<file path="config.mk">
export PLATFORM = asap7
export DESIGN_NAME = mem_bus_arbiter
export DESIGN_NICKNAME = d
export VERILOG_FILES = /design/src/rtl/mem_bus_arbiter.sv
export SDC_FILE = /design/constraint.sdc
export NUM_CORES = 1
export LEC_CHECK = 0
export BUFFER_PORTS_ARGS = -buffer_cell BUFx2_ASAP7_75t_R
export CAP_MARGIN = 20
export CORE_ASPECT_RATIO = 0.6
export CORE_MARGIN = 1
export CORE_UTILIZATION = 51
export CORNER = WC
export DETAILED_ROUTE_END_ITERATION = 7
export GPL_TIMING_DRIVEN = 0
export HOLD_SLACK_MARGIN = 10.0
export PLACE_DENSITY_LB_ADDON = 0.15
export SYNTH_ARGS = -nofsm -noshare
export SYNTH_HDL_FRONTEND = slang
export SYNTH_SLANG_ARGS = --single-unit
export TNS_END_PERCENT = 5
</file>
<file path="constraint.sdc">
# times in ps, capacitances in fF
create_clock -name clk -period 560 [get_ports clk]
set_clock_uncertainty 5 [all_clocks]
set_input_delay 140 -clock clk [delete_from_list [all_inputs] [get_ports clk]]
set_output_delay 140 -clock clk [all_outputs]
set_load 5 [all_outputs]
</file>
<file path="src/rtl/mem_bus_arbiter.sv">
// mem_bus_arbiter: two-master, one-slave round-robin arbiter for the single-port
// program/data memory, with a slave-ack timeout that turns into an error response.
module mem_bus_arbiter #(
    parameter int unsigned ADDR_WIDTH     = 32,
    parameter int unsigned DATA_WIDTH     = 32,
    parameter int unsigned TIMEOUT_CYCLES = 255
) (
    input  logic                    clk,
    input  logic                    reset,
    // master 0: CPU load/store port
    input  logic                    m0_req,
    input  logic                    m0_we,
    input  logic [ADDR_WIDTH-1:0]   m0_addr,
    input  logic [DATA_WIDTH-1:0]   m0_wdata,
    input  logic [DATA_WIDTH/8-1:0] m0_wstrb,
    output logic                    m0_ack,
    output logic                    m0_err,
    output logic [DATA_WIDTH-1:0]   m0_rdata,
    // master 1: UART loader / DMA engine
    input  logic                    m1_req,
    input  logic                    m1_we,
    input  logic [ADDR_WIDTH-1:0]   m1_addr,
    input  logic [DATA_WIDTH-1:0]   m1_wdata,
    input  logic [DATA_WIDTH/8-1:0] m1_wstrb,
    output logic                    m1_ack,
    output logic                    m1_err,
    output logic [DATA_WIDTH-1:0]   m1_rdata,
    // memory side
    output logic                    s_rd,
    output logic                    s_wr,
    output logic [ADDR_WIDTH-1:0]   s_addr,
    output logic [DATA_WIDTH-1:0]   s_wdata,
    output logic [DATA_WIDTH/8-1:0] s_wstrb,
    input  logic [DATA_WIDTH-1:0]   s_rdata,
    input  logic                    s_ack
);

    localparam int unsigned STRB_W = DATA_WIDTH / 8;
    localparam int unsigned CNT_W  = (TIMEOUT_CYCLES < 2) ? 1 : $clog2(TIMEOUT_CYCLES);
    localparam logic [CNT_W-1:0] CNT_LAST = CNT_W'(TIMEOUT_CYCLES - 1);

    typedef enum logic [1:0] {IDLE, BUSY, RESP} state_t;

    state_t                state_q, state_d;
    logic                  grant_q, grant_d;
    logic                  last_grant_q, last_grant_d;
    logic                  we_q, we_d;
    logic                  err_q, err_d;
    logic [CNT_W-1:0]      cnt_q, cnt_d;
    logic [DATA_WIDTH-1:0] rdata_q, rdata_d;
    logic [ADDR_WIDTH-1:0] addr_q, addr_d;
    logic [DATA_WIDTH-1:0] wdata_q, wdata_d;
    logic [STRB_W-1:0]     wstrb_q, wstrb_d;

    logic any_req;
    logic pick;
    logic timeout_hit;

    // On a tie the master that was not served last wins.
    assign any_req     = m0_req | m1_req;
    assign pick        = (m0_req & m1_req) ? ~last_grant_q : m1_req;
    assign timeout_hit = (TIMEOUT_CYCLES != 0) && (cnt_q == CNT_LAST);

    // State register.
    always_ff @(posedge clk) begin
        if (!reset) state_q <= IDLE;
        else        state_q <= state_d;
    end

    // Next-state logic; s_ack beats a same-cycle timeout.
    always_comb begin
        state_d = state_q;
        case (state_q)
            IDLE:    if (any_req) state_d = BUSY;
            BUSY:    if (s_ack || timeout_hit) state_d = RESP;
            RESP:    state_d = IDLE;
            default: state_d = IDLE;
        endcase
    end

    // Datapath next values: request latch, wait counter, response capture.
    always_comb begin
        grant_d      = grant_q;
        last_grant_d = last_grant_q;
        we_d         = we_q;
        err_d        = err_q;
        cnt_d        = cnt_q;
        rdata_d      = rdata_q;
        addr_d       = addr_q;
        wdata_d      = wdata_q;
        wstrb_d      = wstrb_q;
        case (state_q)
            IDLE: begin
                if (any_req) begin
                    grant_d = pick;
                    we_d    = pick ? m1_we    : m0_we;
                    addr_d  = pick ? m1_addr  : m0_addr;
                    wdata_d = pick ? m1_wdata : m0_wdata;
                    wstrb_d = pick ? m1_wstrb : m0_wstrb;
                    cnt_d   = '0;
                    err_d   = 1'b0;
                end
            end
            BUSY: begin
                cnt_d = cnt_q + CNT_W'(1);
                if (s_ack) begin
                    rdata_d = we_q ? '0 : s_rdata;
                    err_d   = 1'b0;
                end else if (timeout_hit) begin
                    rdata_d = '0;
                    err_d   = 1'b1;
                end
            end
            RESP: begin
                last_grant_d = grant_q;
                cnt_d        = '0;
                err_d        = 1'b0;
                rdata_d      = '0;
            end
            default: ;
        endcase
    end

    // Datapath registers; reset clears everything visible on the slave side.
    always_ff @(posedge clk) begin
        if (!reset) begin
            grant_q      <= 1'b0;
            last_grant_q <= 1'b1;
            we_q         <= 1'b0;
            err_q        <= 1'b0;
            cnt_q        <= '0;
            rdata_q      <= '0;
            addr_q       <= '0;
            wdata_q      <= '0;
            wstrb_q      <= '0;
        end else begin
            grant_q      <= grant_d;
            last_grant_q <= last_grant_d;
            we_q         <= we_d;
            err_q        <= err_d;
            cnt_q        <= cnt_d;
            rdata_q      <= rdata_d;
            addr_q       <= addr_d;
            wdata_q      <= wdata_d;
            wstrb_q      <= wstrb_d;
        end
    end

    // Outputs: strobes while BUSY, a single ack/err/rdata pulse to the granted master in RESP.
    always_comb begin
        s_rd     = 1'b0;
        s_wr     = 1'b0;
        s_addr   = addr_q;
        s_wdata  = wdata_q;
        s_wstrb  = wstrb_q;
        m0_ack   = 1'b0;
        m0_err   = 1'b0;
        m0_rdata = '0;
        m1_ack   = 1'b0;
        m1_err   = 1'b0;
        m1_rdata = '0;
        case (state_q)
            BUSY: begin
                s_rd = ~we_q;
                s_wr = we_q;
            end
            RESP: begin
                if (grant_q) begin
                    m1_ack   = 1'b1;
                    m1_err   = err_q;
                    m1_rdata = rdata_q;
                end else begin
                    m0_ack   = 1'b1;
                    m0_err   = err_q;
                    m0_rdata = rdata_q;
                end
            end
            default: ;
        endcase
    end

endmodule

</file>
==> results of run 1 <==
[area by class of cell]
type,count,area share (%)
clock inverter,6,0.316
buffer,189,12.7
tap,80,1.68
clock buffer,26,3.52
multi-input combinational,502,36.1
sequential,114,24.0
inverter,112,3.59
timing repair buffer,326,18.0
[flip-flops by register name (all words and copies together), names as in the netlist]
name,cells
state_q,2
s_wstrb,4
s_addr,32
s_wdata,32
we_q,1
last_grant_q,1
grant_q,1
err_q,1
rdata_q,32
cnt_q,8
[Yosys cell counts]
master    count  area [sq um]
AND2x4        1         0.146
XNOR2x2       1         0.160
INVx1       112          4.90
BUFx12f       3         0.787
OA211x2     178          20.8
OA21x2        2         0.204
NOR3x1        1         0.160
BUFx6f       30          4.37
AND4x1        2         0.204
AOI21x1       2         0.233
AND2x2        4         0.350
OR5x2         1         0.131
OAI21x1       6         0.700
AO21x1      142          12.4
AND3x1       38          3.32
NOR2x1       37          3.24
OR5x1         1         0.117
OR2x4         1         0.117
DFFHQNx1    114          33.2
BUFx3         7         0.612
OR2x2         3         0.262
BUFx2       150          10.9
OR4x1         2         0.204
OR3x1         5         0.437
NAND2x1      74          6.47
[stage by stage]
step           hold slack (ps)  setup WS, ps  util, %  total power (uW)
2_1_floorplan             90.4          35.2        -               388
3_3_place_gp              94.6         -6.50     65.1               438
3_5_place_dp              98.2         -8.22     65.1               439
4_1_cts                   56.2         -11.7     69.5               664
5_1_grt                   53.2         -33.8     69.6               682
6_report                  59.9         -11.8     69.6               662
[repair_timing]
action,in CTS,in global routing
setup buffers,11,1
endpoints found under the setup margin,66,66
cloned,4,0
gates resized for setup,106,5
pin swaps,1,0
[critical path, cell delays in order (launching register included)]
cell      delay (ps)
DFFHQNx1          87
BUFx6f            35
OR3x1             48
BUFx6f            38
BUFx12f           36
NOR2x1            16
BUFx3             37
[worst min path at each step]
stage	to	cells after the start
finish	cnt_q[5]	2
global route	state_q[1]	2
CTS	cnt_q[5]	2
detailed placement	cnt_q[5]	2
global placement	cnt_q[7]	3
floorplan	cnt_q[7]	3
[layer usage]
| metal | vias to the layer above | GRT usage, % |
|---|---|---|
| M7 | - | 0 |
| M6 | 0 | 0 |
| M5 | 2 | 5.61 |
| M4 | 212 | 6.19 |
| M3 | 852 | 21.1 |
| M2 | 4796 | 31.6 |
| M1 | 3717 | - |
[where the power goes]
group	leakage, uW	internal, uW	switching [uW]	total, uW
registers	0.312	217	12.6	230
clock network	0.105	141	80.7	222
logic	1.71	104	104	210
total	2.13	462	198	662
[cells by family (layout without fill, tap and decap cells)]
group	count (synthesis)	after routing
xor gates and xnor gates	1	1
AOI/OAI and AO/OA	330	330
and+or+nand+nor	170	171
buffers and inverters	302	659
DFF	114	114
==> results.cfg, run 1 <==
[run_status]
status = finished with violations
violations = setup timing

[clock_network]
clock_path_buffers = 2
clkSlewWorstSetupHoldPaths_ps = 22
h-tree-depth = 4
cts_root_buf = BUFx4
cts_hold_buffers = 0
cts.sinks = 114
cts_buffers = 17
worstSkewPairLatency_ps = 123
cts_tree = built

[routing]
wl_m2_um = 1100
vias_per_cell = 7.07
dr_wl_m4_um = 478
first_iter_violations = 282
ant_nets = 0
first_pass_iters = 4
wl_um = 2910
drc_errors = 0
dr_wl_m3_um = 1120
wire_per_inst_um = 2.14
num_vias = 9579

[finish]
layout-drive-gt1-share_pct = 58.4
stdcell_count = 1355
design_area_sq_um = 138
seq_area_sq_um = 33.2
final_common_cell = BUFx2
n_fill_cell = 1121
fin_nets = 1437
multi_input_area_sq_um = 50.0
n_antenna_cell = 0
final_cell_mix = 395 x BUFx2, 178 x OA211x2, 142 x AO21x1
areaGrowthSynthToFinish_pct = 32.5

[die]
die-area_sq_um = 268
die_w_um = 20.5
pin_count = 313
initial_core_util_pct = 52.5
core_sq_um = 199
die_h_um = 13.1
rows = 40

[worst_setup_path]
setup.worst_path.start = state_q[1]
r2r_cells = 11
r2r_start = state_q[0]
path_max_fanout = 10
crit_path_end = m1_rdata[17]
endpoint_kind = output pin
required_ps = 415
critical_path_class = flip-flop to output pin
ff2ff_setup_slack_ps = 25
crit_path_start_kind = flip-flop
critical_path_arrival_ps = 427
timing.rr.end = s_addr[2]

[placed_design]
place_area_sq_um = 130
port_buffers = 311
placed_cells = 1308
hpwl_um = 2220
gp_congestion = 0.581

[global_routing]
grt_pass1_vias = 8590
grt_first_pass_wirelength_um = 4330
grt_max_degree = 17
grt_overflow = 0
grt.total_usage_pct = 13.0

[timing]
slew_headroom_pct = 68.1
finalHoldViolations = 0
layout_min_cycle_time_ps = 572
fmax_ghz = 1.75
finalCritPeriodShare_pct = 102
rsz0062_at_grt = true
tightest_slew_ps = 102
layout_setup_ws_ps = -11.8
setup_violations = 58
finalMaxSlewViolations = 0
tns_ps = -357

[synthesis]
synthAdderAreaFrac_pct = 0
synth_comb_area_leader = compound AO/OA/AOI/OAI gates
synth_cell_types = 25
synth_xor_area_share_pct = 0.153
yosys_warnings = 1
synth-seq-area-share_pct = 31.8
yosys_register_bits = 114
synthesis.instances = 917
synthSimpleGateAreaFrac_pct = 14.5
syn_area_sq_um = 104
syn_avg_cell_area_sq_um = 0.114
synth_nets = 1092
synth_compound_area_share_pct = 32.8

[power_and_ir_drop]
power.leakage_uw = 2.13
ir_worst_vdd_mv = 2.21
cellPowerDensity_mw_per_mm2 = 4780

[hold_path]
min_from = reset
hold_class = input pin to flip-flop

[job]
cap_violations = 0
No activity file was read; power rests on OpenSTA's default activity.
==> run 2: changes to the inputs <==
SKIP_CTS_REPAIR_TIMING = 1   (was default)
==> run 2 against run 1 <==
Net effect:
- the flow still finishes with violations (setup timing)
- die area stayed put
- design area shrank 0.95%
- routed wire length decreased by 1.2%
- register-to-register slack improved by 52 ps
- first-iteration DRC count down 11%
- via count shrank 0.84%
- total power down 0.32%
- sequential share of layout area up 0.23 points
- maximum frequency shrank 4.6%
- worst hold slack lost 0.12 ps
- largest cell class unchanged
==> results.cfg, run 2 (synthesized netlist as in run 1, its figures left out) <==
[routing]
first_iter_violations = 250
wire_per_inst_um = 2.13
drc_errors = 0
first_pass_iters = 4
vias_per_cell = 7.04
dr_wl_m3_um = 1110
num_vias = 9499
wl_um = 2870
dr_wl_m4_um = 456
wl_m2_um = 1090
ant_nets = 0

[worst_setup_path]
cp_top_family = buffers and inverters
slowest_stage = DFFHQNx1
max_stage_delay_ps = 100
endpoint_kind = output pin
critical_path_class = flip-flop to output pin
critical_path_arrival_ps = 455
crit_path_start_kind = flip-flop
r2r_cells = 9
ff2ff_setup_slack_ps = 78
timing.rr.end = s_addr[2]
cpMostUsedCell = BUFx6f
path_max_fanout = 10
r2r_start = state_q[0]
path_cells = INVx2 -> BUFx6f -> OR3x1 -> BUFx6f -> BUFx12f -> NOR2x1 -> BUFx3
required_ps = 415
cp_num_buf_inv = 5
cp.depth = 7

[finish]
final_util_pct = 69.0
fin_nets = 1432
final_cell_mix = 427 x BUFx2, 178 x OA211x2, 142 x AO21x1
final_common_cell = BUFx2
n_antenna_cell = 0
areaGrowthSynthToFinish_pct = 31.2
layout-drive-gt1-share_pct = 57.9

[timing]
finalHoldViolations = 0
tightest_slew_ps = 101
slew_headroom_pct = 68.3
layout_min_cycle_time_ps = 600
rsz0062_at_grt = true
setup_violations = 65
finalMaxSlewViolations = 0
fmax_ghz = 1.67
layout_setup_ws_ps = -39.6
finalCritPeriodShare_pct = 107
whs_ps = 59.8

[die]
die-area_sq_um = 268
die_w_um = 20.5
core_sq_um = 199
pin_count = 313
rows = 40
initial_core_util_pct = 52.5
die_h_um = 13.1

[hold_path]
hold_end = cnt_q[5]
hold_path_depth = 2
min_from = reset
hold_class = input pin to flip-flop

[global_routing]
grt_first_pass_wirelength_um = 4250
grt.total_usage_pct = 12.7
grt_pass1_vias = 8530
grt_overflow = 0
grt_max_degree = 17

[clock_network]
cts_root_buf = BUFx4
cts_tree = built
worstSkewPairLatency_ps = 123
clock_path_buffers = 2
h-tree-depth = 4
cts_buffers = 17
cts.sinks = 114
clkSlewWorstSetupHoldPaths_ps = 22

[power_and_ir_drop]
p_total_uw = 660
power.leakage_uw = 2.07
ir_worst_vdd_mv = 2.12
cellPowerDensity_mw_per_mm2 = 4810

[placed_design]
hpwl_um = 2220
gp_congestion = 0.581
port_buffers = 311

[job]
cap_violations = 0

[run_status]
violations = setup timing
status = finished with violations
run 2: changes by cell type in the layout (fill, tap and decap cells not counted), sizes merged:
cell  before  now
AND2       6    5
BUF      541  537
run 2: cell type report:
cell class,count,area (sq um)
multi-input cells,501,49.7
repair buffers,321,23.9
inverters,112,4.91
well taps,80,2.33
fillers,1127,61.7
clock buffers,26,4.87
clock inverters,6,0.437
plain buffers,190,17.7
flip-flops and latches,114,33.2
run 2: routing by layer:
metal  share of wire (%)  up-vias  global-route usage (%)
M1                     -     3706                       -
M5                   7.2        0                    5.58
M7                     0        -                       0
M4                    16      204                    6.29
M6                     0        0                       0
M2                    38     4774                    30.7
M3                    39      815                    20.7
run 2: worst max path at each step:
stage | startpoint | to | slack, ps
CTS | state_q[0] | m1_rdata[4] | -143
floorplan | state_q[0] | m1_rdata[10] | 35
global route | state_q[0] | m1_rdata[9] | -58
detailed placement | state_q[0] | m1_rdata[4] | -8
global placement | state_q[0] | m1_rdata[4] | -7
finish | state_q[0] | m1_rdata[5] | -40
run 2: stage by stage:
stage          TNS, ps  cells  worst slack (ps)  instance area [sq um]
2_1_floorplan        0    917              35.2                    104
3_3_place_gp     -78.0   1308             -6.50                    130
3_5_place_dp      -161   1308             -8.22                    130
4_1_cts          -6020   1340              -143                    135
5_1_grt          -2724   1350             -58.5                    137
6_report         -1610   1350             -39.6                    137
run 2: where the power goes:
group | switching [uW] | internal (uW)
clock | 80.5 | 141
combinational | 103 | 103
sequential | 12.7 | 217
total | 197 | 461
==> run 3: changes to the inputs <==
GPL_TIMING_DRIVEN = 1   (was 0)
==> run 3 against run 2 <==
Net effect:
- the run still ends with setup timing unresolved
- clock-buffer cell count increased by 2
- core utilization decreased by 7.3 points
- routed wire length decreased by 10%
- critical endpoint is now m1_rdata[24]
- largest power group is now clock
- combinational power decreased by 16%
- first-iteration DRC count increased by 17%
- register-to-register slack improved by 9 ps
==> results.cfg, run 3 (synthesized netlist as in run 1, its figures left out) <==
[routing]
vias_per_cell = 7.37
ant_nets = 0
wire_per_inst_um = 2.20
drc_errors = 0
first_iter_violations = 292
wl_um = 2580
num_vias = 8630
first_pass_iters = 4

[clock_network]
clock_path_buffers = 2
cts_root_buf = BUFx4
worstSkewPairLatency_ps = 122
cts.sinks = 114
h-tree-depth = 4
cts_tree = built
cts_buffers = 17
clkSlewWorstSetupHoldPaths_ps = 22

[finish]
fin_nets = 1254
final_common_cell = BUFx2
layout-drive-gt1-share_pct = 51.2
areaGrowthSynthToFinish_pct = 17.3
final_cell_mix = 262 x BUFx2, 178 x OA211x2, 142 x AO21x1
design_area_sq_um = 123
n_antenna_cell = 0

[power_and_ir_drop]
power_switching_share_pct = 28.4
ir_worst_vdd_mv = 2.25
switching_power_uw = 187
combPwrFrac_pct = 26.6
cellPowerDensity_mw_per_mm2 = 5380
power.leakage_uw = 1.69
pwr-share-seq_pct = 35.0
p_total_uw = 659
power_frac_clock_pct = 38.4
p_int_uw = 470

[timing]
tns_ps = -972
finalCritPeriodShare_pct = 105
setup_violations = 58
slew_headroom_pct = 38.9
tightest_slew_ps = 196
fmax_ghz = 1.69
rsz0062_at_grt = true
finalMaxSlewViolations = 0
finalHoldViolations = 0
whs_ps = 91.1
layout_setup_ws_ps = -30.6
layout_min_cycle_time_ps = 591

[worst_setup_path]
crit_path_start_kind = flip-flop
r2r_start = state_q[0]
timing.rr.end = s_addr[10]
critical_path_arrival_ps = 446
r2r_cells = 7
ff2ff_setup_slack_ps = 87
critical_path_class = flip-flop to output pin
required_ps = 415
path_max_fanout = 34
endpoint_kind = output pin

[run_status]
violations = setup timing
status = finished with violations

[hold_path]
hold_end = s_addr[18]
hold_class = input pin to flip-flop
min_from = m0_addr[18]
hold_path_depth = 3

[die]
die-area_sq_um = 268
die_w_um = 20.5
die_h_um = 13.1
rows = 40
core_sq_um = 199
initial_core_util_pct = 52.5
pin_count = 313

[placed_design]
place_area_sq_um = 115
port_buffers = 312
hpwl_um = 1840
gp_congestion = 0.569

[global_routing]
grt_max_degree = 71
grt_overflow = 0
grt_pass1_vias = 7568
grt_first_pass_wirelength_um = 3820
grt.total_usage_pct = 11.3

[job]
cap_violations = 0
## run 3: area by class of cell
| type | instances | area [sq um] |
|---|---|---|
| tap | 80 | 2.33 |
| inverter | 112 | 4.91 |
| timing repair buffer | 333 | 26.2 |
| fill | 1149 | 76.3 |
| sequential | 114 | 33.3 |
| clock inverter | 3 | 0.248 |
| clock buffer | 28 | 5.83 |
| multi-input combinational | 501 | 49.8 |
## run 3: critical path: stages, from the launching register on
cell and delay, ps:
DFFHQNx1 101, INVx1 29, OR3x1 49, BUFx10 49
NOR2x1 28, BUFx3 42
## run 3: how the worst max path moves through the flow
stage | startpoint | end | slack, ps | cells past startpoint
floorplan | state_q[0] | m1_rdata[10] | 35 | 6
global placement | m0_req | s_addr[4] | 79 | 7
detailed placement | m1_req | s_wdata[19] | 84 | 6
CTS | state_q[1] | m0_rdata[5] | -41 | 5
global route | state_q[0] | m1_rdata[29] | -43 | 5
finish | state_q[0] | m1_rdata[24] | -31 | 5
## run 3: power groups by stage
stage               combinational (uW)  clock (uW)  sequential [uW]
CTS                                174         255              231
floorplan                          153           0              235
finish                             175         253              231
detailed placement                 173           0              236
global route                       183         262              232
global placement                   173           0              236
## run 3: metrics by stage
stage / setup slack [ps] / util [%] / instances
after global placement: 78.5 / 57.9 / 1138
after global routing: -43.1 / 61.6 / 1171
final: -30.6 / 61.6 / 1171
after floorplan: 35.2 / - / 917
after CTS: -41.1 / 60.9 / 1169
after detailed placement: 84.2 / 57.9 / 1138
## run 3: layer usage
metal / vias up / wire length (um) / GRT usage, % / share of wire, %
M1: 3349 / - / - / -
M2: 4319 / 953 / 27.1 / 37
M3: 755 / 1000 / 17.7 / 39
M4: 207 / 423 / 5.79 / 16
M5: 0 / 203 / 5.64 / 7.9
M6: 0 / 0 / 0 / 0
M7: - / 0 / 0 / 0
